`src/rtl/nbonacci_pkg.sv`:
```
// Shared definitions for the N-bonacci sequence generator.
// Holds the two-state control enum, the upper bound on ORDER and the helper
// that sizes the full-precision sum of ORDER terms of WIDTH bits each.
package nbonacci_pkg;

  localparam int ORDER_MAX = 8;

  typedef enum logic [0:0] {
    IDLE = 1'b0,
    RUN  = 1'b1
  } state_e;

  // Width needed to hold the exact sum of `order` unsigned `width`-bit terms.
  function automatic int sum_width(input int width, input int order);
    return width + $clog2(order);
  endfunction

endpackage

```
`src/rtl/nbonacci_seq_multi_adder.sv`:
```
// multi_adder: combinational N-input unsigned adder with a full-precision sum.
// Ports: in_i packs operand k at [k*WIDTH +: WIDTH]; sum_o is WIDTH+$clog2(N)
// bits wide, so the result never loses carries.
module multi_adder
  import nbonacci_pkg::*;
#(
  parameter int N     = 2,
  parameter int WIDTH = 32
) (
  input  logic [N*WIDTH-1:0]               in_i,
  output logic [sum_width(WIDTH, N)-1:0]   sum_o
);

  localparam int SW = sum_width(WIDTH, N);

  // Written as a linear accumulation; synthesis is free to rebalance it
  // into a tree since every operand is available at the same time.
  always_comb begin
    sum_o = '0;
    for (int i = 0; i < N; i++) begin
      sum_o = sum_o + SW'(in_i[i*WIDTH +: WIDTH]);
    end
  end

endmodule

```
`src/rtl/nbonacci_seq.sv`:
```
// nbonacci_seq: streams a programmable-length sequence in which every term is
// the sum of the previous ORDER terms, over a valid/ready link.
// Ports: clk/rst (sync, active-high); start, seed_i, num_i load a run;
// out_valid/out_ready/out_data/out_last form the stream; busy_o marks RUN;
// ovf_o is a sticky flag for any computed sum exceeding 2^WIDTH-1.
// Build option: define NBONACCI_SAT_EN to clamp overflowed sums to all-ones
// instead of wrapping modulo 2^WIDTH.
module nbonacci_seq
  import nbonacci_pkg::*;
#(
  parameter int WIDTH = 32,
  parameter int ORDER = 2,
  parameter int CNT_W = 16
) (
  input  logic                   clk,
  input  logic                   rst,
  input  logic                   start,
  input  logic [ORDER*WIDTH-1:0] seed_i,
  input  logic [CNT_W-1:0]       num_i,
  output logic                   out_valid,
  input  logic                   out_ready,
  output logic [WIDTH-1:0]       out_data,
  output logic                   out_last,
  output logic                   busy_o,
  output logic                   ovf_o
);

  localparam int SUM_W = sum_width(WIDTH, ORDER);

  if (ORDER < 2 || ORDER > ORDER_MAX) begin : g_bad_order
    $error("nbonacci_seq: ORDER must lie in 2..ORDER_MAX");
  end

  state_e                 state_q, state_d;
  logic [ORDER*WIDTH-1:0] win_q, win_d;   // w[0] (oldest) in the low WIDTH bits
  logic [CNT_W-1:0]       cnt_q, cnt_d;   // terms still to be accepted
  logic                   ovf_q, ovf_d;

  logic [SUM_W-1:0]       sum;
  logic                   sum_ovf;
  logic [WIDTH-1:0]       next_term;

  multi_adder #(
    .N     (ORDER),
    .WIDTH (WIDTH)
  ) u_multi_adder (
    .in_i  (win_q),
    .sum_o (sum)
  );

  assign sum_ovf = |sum[SUM_W-1:WIDTH];

`ifdef NBONACCI_SAT_EN
  // Once a term saturates, every later window contains all-ones, so the
  // stream stays pinned at all-ones for the rest of the run.
  assign next_term = sum_ovf ? {WIDTH{1'b1}} : sum[WIDTH-1:0];
`else
  assign next_term = sum[WIDTH-1:0];
`endif

  always_comb begin
    state_d = state_q;
    win_d   = win_q;
    cnt_d   = cnt_q;
    ovf_d   = ovf_q;
    case (state_q)
      IDLE: begin
        // Any accepted start clears the flag, even a zero-length one.
        if (start) begin
          ovf_d = 1'b0;
          if (num_i != '0) begin
            state_d = RUN;
            win_d   = seed_i;
            cnt_d   = num_i;
          end
        end
      end
      RUN: begin
        if (out_ready) begin
          // Shift the window down one term and append the new sum on top.
          // The sum is formed even for the final term, so it can still
          // raise the overflow flag.
          win_d = {next_term, win_q[ORDER*WIDTH-1:WIDTH]};
          cnt_d = cnt_q - CNT_W'(1);
          ovf_d = ovf_q | sum_ovf;
          if (cnt_q == CNT_W'(1)) begin
            state_d = IDLE;
          end
        end
      end
      default: state_d = IDLE;
    endcase
  end

  always_ff @(posedge clk) begin
    if (rst) begin
      state_q <= IDLE;
      win_q   <= '0;
      cnt_q   <= '0;
      ovf_q   <= 1'b0;
    end else begin
      state_q <= state_d;
      win_q   <= win_d;
      cnt_q   <= cnt_d;
      ovf_q   <= ovf_d;
    end
  end

  assign out_valid = (state_q == RUN);
  assign busy_o    = (state_q == RUN);
  assign out_last  = (state_q == RUN) && (cnt_q == CNT_W'(1));
  assign out_data  = win_q[WIDTH-1:0];
  assign ovf_o     = ovf_q;

endmodule
```
`config.mk`:
```
export PLATFORM = asap7
export DESIGN_NAME = nbonacci_seq
export DESIGN_NICKNAME = d
export VERILOG_FILES = /design/src/rtl/nbonacci_pkg.sv /design/src/rtl/nbonacci_seq_multi_adder.sv /design/src/rtl/nbonacci_seq.sv
export SDC_FILE = /design/constraint.sdc
export NUM_CORES = 1
export LEC_CHECK = 0
export BUFFER_PORTS_ARGS = -buffer_cell BUFx2_ASAP7_75t_R
export CORE_ASPECT_RATIO = 0.8
export CORE_MARGIN = 1
export CORE_UTILIZATION = 60
export CORNER = BC
export CTS_BUF_LIST = BUFx4_ASAP7_75t_R BUFx8_ASAP7_75t_R
export CTS_CLUSTER_SIZE = 8
export DETAILED_ROUTE_END_ITERATION = 6
export PLACE_DENSITY = 0.94
export RECOVER_POWER = 100
export SLEW_MARGIN = 5
export SYNTH_ARGS = -nofsm -noshare
export SYNTH_HDL_FRONTEND = slang
export SYNTH_SLANG_ARGS = --single-unit
```
`constraint.sdc`:
```
# times in ps, capacitances in fF
create_clock -name clk -period 340 [get_ports clk]
set_clock_uncertainty 5 [all_clocks]
set_input_delay 68 -clock clk [delete_from_list [all_inputs] [get_ports clk]]
set_output_delay 68 -clock clk [all_outputs]
set_load 3 [all_outputs]
```
`asap7_excerpts/config.mk`:
```
# Some lines of asap7/config.mk
# The design's config.mk overrides what is set with ?=.
export DONT_USE_CELLS          = *x1p*_ASAP7* *xp*_ASAP7*
export DONT_USE_CELLS          += SDF* ICG*
export IO_PLACER_H             ?= M4
export IO_PLACER_V             ?= M5
export PLACE_DENSITY ?= 0.60
export MIN_ROUTING_LAYER       ?= M2
export MIN_CLK_ROUTING_LAYER   ?= M4
export MAX_ROUTING_LAYER       ?= M7
```
`asap7_excerpts/tech.lef`:
```
# Some lines of asap7/lef/asap7_tech_1x_201209.lef
LAYER M1
  TYPE ROUTING ;
  DIRECTION VERTICAL ;
  PITCH 0.036 ;
  WIDTH 0.018 ;
END M1
LAYER M2
  TYPE ROUTING ;
  DIRECTION HORIZONTAL ;
  WIDTH 0.018 ;
  PITCH 0.045 0.036 ;
END M2
LAYER M3
  TYPE ROUTING ;
  DIRECTION VERTICAL ;
  PITCH 0.036 ;
  WIDTH 0.018 ;
END M3
LAYER M4
  TYPE ROUTING ;
  DIRECTION HORIZONTAL ;
  PITCH 0.048 ;
  WIDTH 0.024 ;
END M4
LAYER M5
  TYPE ROUTING ;
  DIRECTION VERTICAL ;
  PITCH 0.048 ;
  WIDTH 0.024 ;
END M5
LAYER M6
  TYPE ROUTING ;
  DIRECTION HORIZONTAL ;
  PITCH 0.064 ;
  WIDTH 0.032 ;
END M6
LAYER M7
  TYPE ROUTING ;
  DIRECTION VERTICAL ;
  PITCH 0.064 ;
  WIDTH 0.032 ;
  TYPE ROUTING ;
  DIRECTION VERTICAL ;
END M7
# Some lines of asap7/lef/asap7sc7p5t_28_R_1x_220121a.lef
SITE asap7sc7p5t
  CLASS CORE ;
  SIZE 0.054 BY 0.270 ;
END asap7sc7p5t
```
`asap7_excerpts/setRC.tcl`:
```
# Some lines of asap7/setRC.tcl
# Resistance in kohm and capacitance in fF, per um of wire. Final timing uses extracted values instead.
set_layer_rc -layer M2 -resistance 4.62311E-02 -capacitance 1.84542E-01
set_layer_rc -layer M3 -resistance 3.63251E-02 -capacitance 1.53955E-01
set_layer_rc -layer M4 -resistance 2.03083E-02 -capacitance 1.89434E-01
set_layer_rc -layer M5 -resistance 1.93005E-02 -capacitance 1.71593E-01
set_layer_rc -layer M6 -resistance 1.18619E-02 -capacitance 1.76146E-01
set_layer_rc -layer M7 -resistance 1.25311E-02 -capacitance 1.47030E-01
set_wire_rc -signal -resistance 3.23151E-02 -capacitance 1.73323E-01
set_wire_rc -clock -resistance 5.13971E-02 -capacitance 1.44549E-01
```
`asap7_excerpts/cells.lib`:
```
/* Excerpt of the cell library that the flow read, with its values unchanged. Cells: for some kinds
   of gate, the type with the most instances after synthesis (run 1). It also covers part of the
   worst setup path after layout (run 1). Some of that path's arcs have their delay table, in full.
   All files have the units and conditions of the first. Other cells, attributes and tables are
   omitted. */
/* asap7/lib/NLDM/asap7sc7p5t_INVBUF_RVT_FF_nldm_220122.lib.gz */
library (asap7sc7p5t_INVBUF_RVT_FF_nldm_211120) {
  delay_model : table_lookup;
  capacitive_load_unit (1,ff);
  leakage_power_unit : "1pW";
  time_unit : "1ps";
  voltage_unit : "1V";
  nom_temperature : 0;
  nom_voltage : 0.77;
  operating_conditions (PVT_0P77V_0C) {
    process : 1;
    temperature : 0;
    voltage : 0.77;
  }
  lu_table_template (delay_template_7x7_x1) {
    variable_1 : input_net_transition;
    variable_2 : total_output_net_capacitance;
  }
  cell (BUFx2_ASAP7_75t_R) {
    area : 0.0729;
    leakage_power () {
      value : 86.9786;
    }
    pin (Y) {
      direction : output;
      function : "A";
      timing () {
        related_pin : "A";
        timing_sense : positive_unate;
        timing_type : combinational;
        cell_rise (delay_template_7x7_x1) {
          index_1 ("5, 10, 20, 40, 80, 160, 320");
          index_2 ("1.44, 2.88, 5.76, 11.52, 23.04, 46.08, 92.16");
          values ( \
            "12.833, 15.1458, 19.2469, 27.0069, 42.2618, 72.6543, 133.354", \
            "14.375, 16.6819, 20.7855, 28.5441, 43.7948, 74.1835, 134.892", \
            "17.1077, 19.4002, 23.4934, 31.2509, 46.5124, 76.8973, 137.61", \
            "20.8177, 23.184, 27.2907, 35.1222, 50.3904, 80.7705, 141.482", \
            "25.6039, 28.1015, 32.3042, 40.0777, 55.4388, 85.8452, 146.558", \
            "31.6728, 34.398, 38.8072, 46.5747, 61.8341, 92.0182, 152.527", \
            "38.4882, 41.6179, 46.4592, 54.3858, 69.8277, 100.137, 160.306" \
          );
        }
      }
    }
    pin (A) {
      direction : input;
      capacitance : 0.577042;
    }
  }
  cell (INVx1_ASAP7_75t_R) {
    area : 0.04374;
    leakage_power () {
      value : 32.6162;
    }
    pin (Y) {
      direction : output;
      function : "!A";
      timing () {
        related_pin : "A";
        timing_sense : negative_unate;
        timing_type : combinational;
        cell_rise (delay_template_7x7_x1) {
          index_1 ("5, 10, 20, 40, 80, 160, 320");
          index_2 ("0.72, 1.44, 2.88, 5.76, 11.52, 23.04, 46.08");
          values ( \
            "5.14806, 7.10554, 10.9386, 18.4988, 33.611, 63.8098, 124.057", \
            "6.61307, 8.77241, 12.5882, 20.1878, 35.2695, 65.3812, 125.717", \
            "8.68634, 11.5546, 16.0743, 23.6779, 38.7117, 68.7532, 129.057", \
            "11.5826, 15.3862, 21.4407, 30.6086, 45.8807, 76.0423, 136.01", \
            "15.5679, 20.7902, 28.861, 41.2033, 59.6935, 89.9615, 149.886", \
            "21.3729, 28.3053, 39.0587, 55.8996, 80.5968, 117.616, 178.899", \
            "30.1036, 39.2435, 53.6985, 75.924, 109.691, 159.007, 233.942" \
          );
        }
      }
    }
    pin (A) {
      direction : input;
      capacitance : 0.683716;
    }
  }
}
/* asap7/lib/NLDM/asap7sc7p5t_SIMPLE_RVT_FF_nldm_211120.lib.gz */
library (asap7sc7p5t_SIMPLE_RVT_FF_nldm_250407) {
  cell (NAND2x1_ASAP7_75t_R) {
    area : 0.08748;
    cell_leakage_power : 73.0228;
    leakage_power () {
      value : 73.0228;
    }
    pin (Y) {
      direction : output;
      function : "(!A) + (!B)";
    }
    pin (A) {
      direction : input;
      capacitance : 1.07898;
    }
    pin (B) {
      direction : input;
      capacitance : 1.08055;
    }
  }
}
/* asap7/lib/NLDM/asap7sc7p5t_SEQ_RVT_FF_nldm_220123.lib */
library (asap7sc7p5t_SEQ_RVT_FF_nldm_220123) {
  cell (DFFHQNx1_ASAP7_75t_R) {
    area : 0.2916;
    leakage_power () {
      value : 150.698;
    }
    pin (QN) {
      direction : output;
      function : "IQN";
    }
    pin (CLK) {
      direction : input;
      capacitance : 0.52201;
    }
    pin (D) {
      direction : input;
      capacitance : 0.62135;
    }
    ff (IQN,IQNN) {
      clocked_on : "CLK";
      next_state : "!D";
    }
  }
}
```
### Word level (Yosys, flattened, before mapping)

Cells that the tools add are included.

| storage, ports and cells | value |
|---|---|
| bits in registers | 82 |
| input bits | 84 |
| output and inout bits | 36 |
| word-level logic and storage cells | 32 |

| cells by class | value |
|---|---|
| add/subtract/negate cells | 2 |
| equal/unequal tests | 4 |
| mux-type cells | 16 |
| bitwise gates (word level) | 2 |
| reductions and logical operators | 4 |

Operators by type and width:

| operator | number |
|---|---|
| $mux 64 | 3 |
| $pmux 64 s2 | 1 |
| $mux 16 | 3 |
| $add 32x32->33 | 1 |
| $pmux 16 s2 | 1 |
| $eq 16x1->1 const B | 1 |
| $reduce_bool 16->1 | 1 |
| $sub 16x1->16 const B | 1 |
| $mux 1 | 6 |
| $ne 2x2->1 const B | 3 |
| $pmux 1 s2 | 2 |
| $reduce_and 3->1 | 1 |
| $reduce_and 2->1 | 1 |
| $logic_and 1x1->1 | 1 |
| $not 1->1 | 1 |
| $or 1x1->1 | 1 |

### Logic depth before layout (Yosys ltp)

Gate-level depths: netlist (run 1).

| logic depth | value |
|---|---|
| depth after elaboration | 4 |
| depth in mapped cells | 10 |
| depth with buffers taken out | 10 |

### Modules after synthesis

Synthesis (run 1) repeated with hierarchy kept, for this count alone.

| second synthesis, totals | value |
|---|---|
| cell total of the unflattened synthesis | 857 |
| area, all modules | 104.276 sq um |

By module, submodules not included:

| module | times used | cells each | area each (sq um) | sequential area each (sq um) |
|---|---|---|---|---|
| nbonacci_seq | 1 | 558 | 69.182 | 23.911 |
| multi_adder | 1 | 299 | 35.094 | 0.000 |

### Worst setup path after synthesis (run 1)

No wires, ideal clock.

| timing path | value |
|---|---|
| path type | register -> register |
| from | register win_q[33] |
| to | register ovf_q (netlist: ovf_o) |
| arrival | 262.5 ps |
| setup slack | 57.2 ps |
| stages on the path, launching flop included | 11 |
| clock period less this slack | 282.8 ps |
| cells stage by stage | DFFHQNx1 INVx1 FAx1 MAJx2 OA211x2 OR4x1 AO21x1 OA31x2 OAI21x1 AO21x1 AND4x2 |

| on the way | value |
|---|---|
| word-level cells in the longest chain between the ends | 4 |

RTL lines:

| what | RTL line | source |
|---|---|---|
| start: declaration | nbonacci_seq.sv:35 | `logic [ORDER*WIDTH-1:0] win_q, win_d;` |
| start signal: assignment | nbonacci_seq.sv:103 | `win_q <= win_d;` |
| $add 32x32->33 | nbonacci_seq_multi_adder.sv:21 | `sum_o = sum_o + SW'(in_i[i*WIDTH +: WIDTH]);` |
| $or 1x1->1 | nbonacci_seq.sv:85 | `ovf_d = ovf_q \| sum_ovf;` |
| $mux 1 | nbonacci_seq.sv:79 | `if (out_ready) begin` |
| $pmux 1 s2 | nbonacci_seq.sv:66 | `case (state_q)` |
| end signal: assignment | nbonacci_seq.sv:105 | `ovf_q <= ovf_d;` |
| end: declaration | nbonacci_seq.sv:37 | `logic ovf_q, ovf_d;` |

No other way between the ends. The select of a mux whose other input is x is not followed.
A chain may end at the register's enable or synchronous reset.

### Final worst setup path (run 1)

| timing path | value |
|---|---|
| from | register state_q (netlist: busy_o) |
| to | output out_last |

| on the way | value |
|---|---|
| word-level cells in the longest chain between the ends | 1 |

RTL lines:

| what | RTL line | source |
|---|---|---|
| start: declaration | nbonacci_seq.sv:34 | `state_e state_q, state_d;` |
| start signal: assignment | nbonacci_seq.sv:102 | `state_q <= state_d;` |
| $logic_and 1x1->1 | nbonacci_seq.sv:111 | `assign out_last = (state_q == RUN) && (cnt_q == CNT_W'(1));` |
| end: declaration | nbonacci_seq.sv:23 | `output logic out_last,` |

No other way between the ends.

### The excerpt's cells in the synthesized netlist (run 1)

Instances and area:

| library cell | number | area (sq um) |
|---|---|---|
| INVx1 | 84 | 3.674 |
| DFFHQNx1 | 82 | 23.911 |
| BUFx2 | 81 | 5.905 |
| NAND2x1 | 75 | 6.561 |
| other types (38) | 552 | 65.697 |
| total | 874 | 105.749 |

### Slew, load and delay along the final worst setup path (run 1)

Loads are pin plus wire capacitance. Wire resistance can move a delay away from a plain table lookup.

| start of the path | value |
|---|---|
| path type | register -> output |
| clock arrival at the launching flip-flop | 50.2 ps |

Arcs:

| library cell | arc | edge in and out | wire delay to the input (ps) | slew at the input (ps) | output load (fF) | cell delay (ps) |
|---|---|---|---|---|---|---|
| DFFHQNx2 | CLK -> QN | rise -> fall | 0.0 | 21.5 | 2.79 | 48.2 |
| INVx1 | A -> Y | fall -> rise | 0.2 | 20.6 | 1.33 | 11.2 |
| BUFx3 | A -> Y | rise -> rise | 0.0 | 13.4 | 41.35 | 37.1 |
| AND5x1 | B -> Y | rise -> rise | 15.4 | 106.1 | 0.79 | 40.5 |
| AND3x1 | B -> Y | rise -> rise | 0.1 | 14.0 | 1.57 | 21.4 |
| BUFx2 | A -> Y | rise -> rise | 0.2 | 14.3 | 3.11 | 18.0 |

| end of the path | value |
|---|---|
| arrival | 242.8 ps |
| data required time | 267.0 ps |
| setup slack | 24.2 ps |

==> results of run 1 <==
[final cells by class]
| type | count | area share [%] |
|---|---|---|
| clock inverter | 7 | 0.755 |
| tap | 86 | 2.24 |
| inverter | 84 | 3.28 |
| clock buffer | 9 | 0.820 |
| multi-input combinational | 607 | 62.6 |
| timing repair buffer | 134 | 8.96 |
| sequential | 82 | 21.4 |
[registers in the layout, summed over array words and instances, names as in the netlist]
| register | count |
|---|---|
| win_q | 64 |
| cnt_q | 16 |
| busy_o | 1 |
| ovf_o | 1 |
[worst max-delay path, stage by stage, from the launching register on]
cell      delay [ps]
DFFHQNx2          48
INVx1             11
BUFx3             37
AND5x1            40
AND3x1            21
BUFx2             18
[per-layer routing]
metal / wire length (um) / track usage, %
M6: 0 / 0
M2: 819 / 27.9
M7: 0 / 0
M4: 300 / 3.21
M5: 82 / 3.26
M3: 1090 / 23.0
[cells by family (layout without fill, tap and decap cells)]
| logic type | count (synthesis) | after routing | synth area share (%) |
|---|---|---|---|
| AOI/OAI and AO/OA | 269 | 269 | 32.3 |
| and+or+nand+nor | 258 | 258 | 22.3 |
| buffers and inverters | 185 | 234 | 11.2 |
| DFF | 82 | 82 | 22.6 |
| xor gates and xnor gates | 57 | 57 | 8.74 |
| adders and majority gates | 23 | 23 | 2.92 |
[stage by stage]
step,area [um2],hold slack [ps]
floorplan,106,38.0
finish,112,32.3
detailed placement,110,41.1
CTS,112,31.2
global route,112,30.3
global placement,110,39.9
[report_power, final]
| group | total [mW] | switching [mW] | internal (mW) |
|---|---|---|---|
| sequential | 0.477 | 0.0667 | 0.410 |
| combinational | 0.459 | 0.223 | 0.236 |
| clock | 0.230 | 0.152 | 0.0780 |
| total | 1.17 | 0.442 | 0.724 |
[worst max path at each step]
stage / start / to / slack (ps) / depth (start not counted)
6_report: busy_o$_SDFF_PP0_ / out_last / 24 / 5
5_1_grt: busy_o$_SDFF_PP0_ / out_last / 19 / 5
4_1_cts: busy_o$_SDFF_PP0_ / out_last / 28 / 5
3_5_place_dp: num_i[7] / cnt_q[1]$_SDFFE_PP0P_ / 20 / 10
3_3_place_gp: num_i[7] / win_q[57]$_SDFFE_PP0P_ / 26 / 10
2_1_floorplan: win_q[33]$_SDFFE_PP0P_ / ovf_o$_SDFFE_PP0P_ / 57 / 10
[cells in the final DEF, fill, tap and decap left out, drive strengths merged, types with 2 or more instances in the layout]
master,netlist,final
BUF,101,143
INV,84,90
DFFHQN,82,82
NAND2,75,75
OA211,69,69
NOR2,43,43
AO21,38,38
OA21,38,38
AOI211,37,37
AND2,30,30
XNOR2,30,30
OR2,29,29
XOR2,27,27
OR3,24,24
MAJ,22,22
AND3,21,21
AO221,20,20
AOI21,17,17
OAI21,15,15
AND4,15,15
OR4,11,11
OA22,6,6
AO32,6,6
AO211,6,6
NAND3,6,6
AO22,4,4
OR5,3,3
OA222,3,3
AO222,3,3
OAI22,2,2
AO33,2,2
==> qor.yml, run 1 <==
outcome:
  status: "complete, no violations"
logic_synthesis:
  synth_area_um2: 106
  synth_top_area_cell: "DFFHQNx1"
  postSynthAreaPerCell_um2: 0.121
  synth-warning-count: 1
  synth.distinct_cells: 42
  netlist_top_cells_count: "INVx1 (84), DFFHQNx1 (82), BUFx2 (81)"
  async_reset_ff_share_pct: 0
  yosysSeqAreaShare_pct: 22.6
  synth_area_leaders: "DFFHQNx1 (23%), OA211x2 (7.6%), NAND2x1 (6.2%)"
  ys.flop_type: "DFFHQNx1"
  ys_ff_latch: 82
  synth_cells: 874
  synth.most_common_cell: "INVx1"
  postSynthNetCount: 959
  yosysTopAreaCellShare_pct: 22.6
critical_path:
  cp-start-kind: "flip-flop"
  rr_worst_depth: 10
  rrSetupSlack_ps: 33
  required_ps: 267
  worst_ep_arrival_time_ps: 243
  crit_path_end_kind: "output pin"
  crit_type: "reg -> out"
  timing.rr.end: "ovf_o$_SDFFE_PP0P_"
  worst-path-max-fanout: 45
  reg2reg_from: "win_q[33]$_SDFFE_PP0P_"
floorplan:
  core_um2: 172
  dieArea_um2: 234
  start_util_pct: 61.6
  die_h_um: 13.9
  die_x_um: 16.8
  rows: 43
  ioPinCount: 120
clock_network:
  post-cts-setup-buffers: 0
  hold_buffers: 0
  cts_buffers: 9
  clock_path_buffers: 2
  cts.sinks: 82
  cts_tree: "done"
  clock_latency_ps: 51
  clkTransAtPathRegs_ps: 22
  cts_resized: 0
  h-tree-depth: 3
  clockRootBuffer: "BUFx4"
min_path:
  hold_end: "cnt_q[6]$_SDFFE_PP0P_"
  hold_path.class: "in -> reg"
  hold_start: "num_i[6]"
  whs_path_depth: 2
finish:
  antennaDiodeCount: 0
  nets: 1003
  drive_above_1_share_pct: 44.9
  multi_input_area_um2: 70.1
  fillers: 899
  post-route-util_pct: 65.2
  fin_cells: 1009
  seq_area_um2: 23.9
  area_growth_pct: 5.90
drt:
  vias: 8207
  antenna_left: 0
  routedWlPerCell_um: 2.27
  vias_per_cell: 8.13
  drcViolationCount: 0
  dr.first_iter.drc_count: 245
  wirelength_mm: 2.29
  drt_pass1_iterations: 4
sta:
  fin_tns_setup_ps: 0
  slew-limit-headroom_pct: 54.6
  timing.final.crit_share_pct: 92.9
  setup_violations: 0
  slew_violations: 0
  setup_ws_ps: 24.2
  worst_pin_slew_ps: 145
  period_needed_ps: 316
  final-hold-violation-count: 0
  timing.fmax_mhz: 3170
  rsz0062_at_grt: "false"
global_route:
  grt-ovfl-total: 0
  grt_max_degree: 100
  first_global_vias: 7475
  grt_util_all_layers_pct: 11.8
  grt_pass1_wl_mm: 3.60
place:
  io_buffer_count: 119
  dp_cells: 993
  dp_slack_ps: 20.3
  place_congestion: 0.586
  dp_hpwl_mm: 1.68
power_and_ir_drop:
  finalPower_mw: 1.17
  ir_drop_uv: 4030
  power_density_nw_per_um2: 10400
  p_leak_nw: 69.9
run:
  cap_violations: 0
(Power assumes the default switching activity.)
==> inputs of run 2 (changes only) <==
--- a/constraint.sdc
+++ b/constraint.sdc
@@ -4,3 +4,3 @@
 set_input_delay 68 -clock clk [delete_from_list [all_inputs] [get_ports clk]]
 set_output_delay 68 -clock clk [all_outputs]
-set_load 3 [all_outputs]
+set_load 5 [all_outputs]
==> qor.yml, run 2 (same netlist as run 1, synthesis figures left out) <==
outcome:
  status: "complete, no violations"
sta:
  hold-worst-slack_ps: 31.4  # -0.909 ps
  rsz0062_at_grt: "false"
  setup_violations: 0  # unchanged
  worst_pin_slew_ps: 228  # +82.7 ps
  timing.fmax_mhz: 3160  # about the same
  period_needed_ps: 316  # +0.235 ps
  timing.final.crit_share_pct: 92.9  # about the same
  final-hold-violation-count: 0  # unchanged
  fin_tns_setup_ps: 0  # unchanged
  slew_violations: 0  # unchanged
  slew-limit-headroom_pct: 28.8  # -26 points
power_and_ir_drop:
  power_density_nw_per_um2: 10400  # +0.18%
  ir_drop_uv: 4020  # -0.18%
  p_leak_nw: 69.8  # about the same
critical_path:
  crit_type: "reg -> out"
  worst-path-max-fanout: 45  # unchanged
  startpoint: "busy_o$_SDFF_PP0_"
  worst_ep_arrival_time_ps: 243  # about the same
  reg2reg_from: "win_q[0]$_SDFFE_PP0P_"
  required_ps: 267  # about the same
  crit_path_end_kind: "output pin"
  cp-start-kind: "flip-flop"
floorplan:
  die_x_um: 16.8  # unchanged
  start_util_pct: 61.6  # unchanged
  core_um2: 172  # unchanged
  dieArea_um2: 234  # unchanged
  rows: 43  # unchanged
  ioPinCount: 120  # unchanged
  die_h_um: 13.9  # unchanged
clock_network:
  clock_path_buffers: 2  # unchanged
  cts_resized: 0  # unchanged
  cts.sinks: 82  # unchanged
  clock_latency_ps: 51  # about the same
  clockRootBuffer: "BUFx4"
  cts_tree: "done"
  clkTransAtPathRegs_ps: 24  # +2 ps
  h-tree-depth: 3  # unchanged
  cts_buffers: 9  # unchanged
  hold_buffers: 0  # unchanged
  post-cts-setup-buffers: 0  # unchanged
drt:
  vias: 8327  # +1.5%
  antenna_left: 0  # unchanged
  drt-m2-wl_um: 826  # +0.85%
  drcViolationCount: 0  # unchanged
  dr.first_iter.drc_count: 247  # +0.82%
  wl_m3_mm: 1.09  # +0.18%
  wirelength_mm: 2.31  # +1.0%
  route.m4.wl_um: 307  # +2.3%
  drt_pass1_iterations: 4  # unchanged
  vias_per_cell: 8.24  # +1.4%
  routedWlPerCell_um: 2.29  # +0.91%
finish:
  antennaDiodeCount: 0  # unchanged
  layout_commonest_cell: "BUFx2"
  drive_above_1_share_pct: 44.9  # +0.060 points
  final_cell_mix: "BUFx2 (125), INVx1 (84), DFFHQNx1 (81), NAND2x1 (75), OA211x2 (69)"
  nets: 1004  # +0.10%
  regMostFlops: "win_q"
  area_growth_pct: 5.71
  largest_reg_flops: 64  # unchanged
  largestRegisters: "win_q: 64 flops, cnt_q: 16 flops"
place:
  io_buffer_count: 119  # unchanged
  place_congestion: 0.586  # -0.10%
  dp_hpwl_mm: 1.70  # +0.83%
global_route:
  grt_pass1_wl_mm: 3.63  # +0.83%
  grt-ovfl-total: 0  # unchanged
  grt_util_all_layers_pct: 11.8  # +0.056 points
  grt_max_degree: 100  # unchanged
  first_global_vias: 7546  # +0.95%
min_path:
  hold_start: "num_i[6]"
  hold_path.class: "in -> reg"
run:
  cap_violations: 0  # unchanged
==> run 2: area by class of cell <==
type / instances / area, um2
Timing Repair Buffer: 135 / 10.2
Sequential cell: 82 / 23.9
Tap cell: 86 / 2.51
Fill cell: 872 / 60.0
Multi-Input combinational cell: 607 / 70.1
Clock inverter: 6 / 0.408
Inverter: 84 / 3.67
Clock buffer: 10 / 1.02
==> run 2: power by group <==
group	leakage, nW	switching (mW)	internal [mW]	total (mW)
clock	1.02	0.138	0.0780	0.216
combinational	55.5	0.236	0.238	0.474
sequential	13.3	0.0654	0.410	0.476
total	69.8	0.439	0.727	1.17
==> run 2: layer usage <==
layer	share of wire, %	GRT usage, %	vias to the layer above
M7	0	0	-
M6	0	0	0
M5	3.9	3.47	0
M4	13	2.91	100
M3	47	22.5	680
M2	36	28.9	4421
M1	-	-	3126
==> run 2: through the flow <==
step | cell area, um2 | util, % | power, mW | cells | setup WS, ps
floorplan | 106 | - | 0.908 | 874 | 57.2
global placement | 111 | 64.4 | 0.953 | 994 | 26.5
detailed placement | 111 | 64.4 | 0.959 | 994 | 21.9
CTS | 112 | 65.2 | 1.16 | 1010 | 25.7
global route | 112 | 65.1 | 1.19 | 1010 | 16.5
finish | 112 | 65.1 | 1.17 | 1010 | 24.0
==> run 2: path summary, 6_finish.rpt <==
| path | to | slack [ps] | depth (start not counted) |
|---|---|---|---|
| max | out_last | 24 | 5 |
| max reg2reg | ovf_o$_SDFFE_PP0P_ | 32 | 10 |
| min | cnt_q[6]$_SDFFE_PP0P_ | 31 | 2 |
| min reg2reg | win_q[1]$_SDFFE_PP0P_ | 43 | 1 |
==> run 2: worst max-delay path, cell delays in order, from the launching register on <==
cell and delay (ps):
DFFHQNx2 49, INVx1 12, BUFx3 43, AND5x1 39, AND3x1 21, BUFx2 20
==> inputs of run 3 (changes only) <==
- clock period: 340 -> 315 ps (I/O delays scaled with it)
==> qor.yml, run 3 (same netlist as run 1, synthesis figures left out) <==
finish:
  area_growth_pct: 6.74
  antennaDiodeCount: 0  # unchanged
  largestRegisters: "win_q: 64 flops, cnt_q: 16 flops"
  final_cell_mix: "BUFx2 (131), INVx1 (84), DFFHQNx1 (81), NAND2x1 (75), OA211x2 (69)"
  regMostFlops: "win_q"
  drive_above_1_share_pct: 45.6  # +0.65 points
  nets: 1015  # +1.1%
  layout_commonest_cell: "BUFx2"
  fillers: 897  # +2.9%
  final_cell_area_um2: 113  # +0.98%
  largest_reg_flops: 64  # unchanged
drt:
  drt-m2-wl_um: 841  # +1.8%
  wl_m3_mm: 1.12  # +2.6%
  dr.first_iter.drc_count: 191  # -23%
  drt_pass1_iterations: 4  # unchanged
  route.m4.wl_um: 282  # -8.1%
  drcViolationCount: 0  # unchanged
  routedWlPerCell_um: 2.27  # -0.73%
  vias: 8283  # -0.53%
  antenna_left: 0  # unchanged
  vias_per_cell: 8.11  # -1.6%
  wirelength_mm: 2.32  # +0.35%
global_route:
  grt_util_all_layers_pct: 12.0  # +0.20 points
  grtUsagem2_pct: 28.2  # -0.65 points
  use_m3_pct: 23.7  # +1.2 points
  grtUsagem4_pct: 3.63  # +0.72 points
  first_global_vias: 7510  # -0.48%
  grt_max_degree: 100  # unchanged
  grt-ovfl-total: 0  # unchanged
  top_usage_layer: "M2"
  grt_pass1_wl_mm: 3.68  # +1.3%
sta:
  final-hold-violation-count: 0  # unchanged
  slew_violations: 0  # unchanged
  setup_violations: 0  # unchanged
  fin_tns_setup_ps: 0  # unchanged
  worst_pin_slew_ps: 158  # -70.4 ps
  timing.final.crit_share_pct: 96.9
  hold-worst-slack_ps: 28.2  # -3.20 ps
  timing.fmax_mhz: 3280
  setup_ws_ps: 9.71  # -14.3 ps
  rsz0062_at_grt: "false"
  period_needed_ps: 305
  slew-limit-headroom_pct: 50.8  # +22 points
clock_network:
  clock_latency_ps: 50  # about the same
  hold_buffers: 0  # unchanged
  clock_path_buffers: 2  # unchanged
  clockRootBuffer: "BUFx4"
  cts_buffers: 9  # unchanged
  clkTransAtPathRegs_ps: 21  # -3 ps
  cts.sinks: 82  # unchanged
  cts_tree: "done"
  h-tree-depth: 3  # unchanged
critical_path:
  cp_slowest_cell: "DFFHQNx2"
  crit_type: "reg -> out"
  worst_ep_arrival_time_ps: 237  # -6 ps
  worst-path-max-fanout: 45  # unchanged
  required_ps: 247  # -20 ps
  cp_top_family: "buffers and inverters"
  crit_chain: "INVx1, BUFx4, AND5x1, AND3x1, BUFx2"
  crit_path_end_kind: "output pin"
  cp-start-kind: "flip-flop"
  worst-path-buf-inv: 3  # unchanged
  slowest_delay_ps: 49  # about the same
place:
  dp_slack_ps: 13.4  # -8.51 ps
  dp_hpwl_mm: 1.73  # +1.7%
  post_dp_cell_area_um2: 112  # +1.1%
  io_buffer_count: 119  # unchanged
  place_congestion: 0.594  # +1.4%
power_and_ir_drop:
  power_density_nw_per_um2: 11200  # +7.5%
  ir_drop_uv: 4470  # +11%
  p_leak_nw: 71.0  # +1.7%
floorplan:
  die_x_um: 16.8  # unchanged
  dieArea_um2: 234  # unchanged
  die_h_um: 13.9  # unchanged
  core_um2: 172  # unchanged
  ioPinCount: 120  # unchanged
  rows: 43  # unchanged
  start_util_pct: 61.6  # unchanged
run:
  cap_violations: 0  # unchanged
min_path:
  hold_path.class: "in -> reg"
outcome:
  status: "complete, no violations"
run 3: changes by cell type in the layout (fill, tap and decap cells not counted):
| cell | previous run | this run |
|---|---|---|
| BUFx2 | 125 | 131 |
| BUFx6f | 3 | 6 |
| BUFx3 | 7 | 8 |
| INVx2 | 3 | 2 |
| INVx4 | 1 | 2 |
| INVx5 | 0 | 1 |
run 3: repair_timing:
action,in CTS,in global routing
setup endpoints to repair,0,1
setup buffers,0,0
resized for setup,0,1
run 3: worst paths after layout:
path                         start                     to  slack [ps]  depth (start not counted)
max              busy_o$_SDFF_PP0_               out_last          10                          5
min                       num_i[6]  cnt_q[6]$_SDFFE_PP0P_          28                          2
max reg2reg  win_q[1]$_SDFFE_PP0P_     ovf_o$_SDFFE_PP0P_          16                         10
min reg2reg  win_q[1]$_SDFFE_PP0P_  win_q[1]$_SDFFE_PP0P_          41                          1
run 3: power breakdown:
part	internal (mW)	switching [mW]	leakage [nW]
registers	0.443	0.0642	13.3
logic	0.262	0.264	56.7
clock network	0.0803	0.153	1.06
total	0.785	0.480	71.0
run 3: final cells by class:
cell class              count  area (um2)  area share [%]
clock inverters             7       0.539           0.478
multi-input cells         607        70.1            62.1
repair buffers            146        11.2            9.95
well taps                  86        2.51            2.22
inverters                  84        3.67            3.25
clock buffers               9       0.919           0.814
flip-flops and latches     82        23.9            21.2
run 3: per-layer routing:
layer | part of all wire [%] | vias up
M7 | 0 | -
M2 | 36 | 4429
M3 | 48 | 611
M1 | - | 3150
M5 | 3.4 | 0
M6 | 0 | 0
M4 | 12 | 93
run 3: stage by stage:
stage | power (mW) | util [%] | std cells
2_1_floorplan | 0.980 | - | 874
3_3_place_gp | 1.04 | 65.1 | 1005
3_5_place_dp | 1.04 | 65.1 | 1005
4_1_cts | 1.26 | 65.9 | 1021
5_1_grt | 1.30 | 65.7 | 1021
6_report | 1.27 | 65.7 | 1021
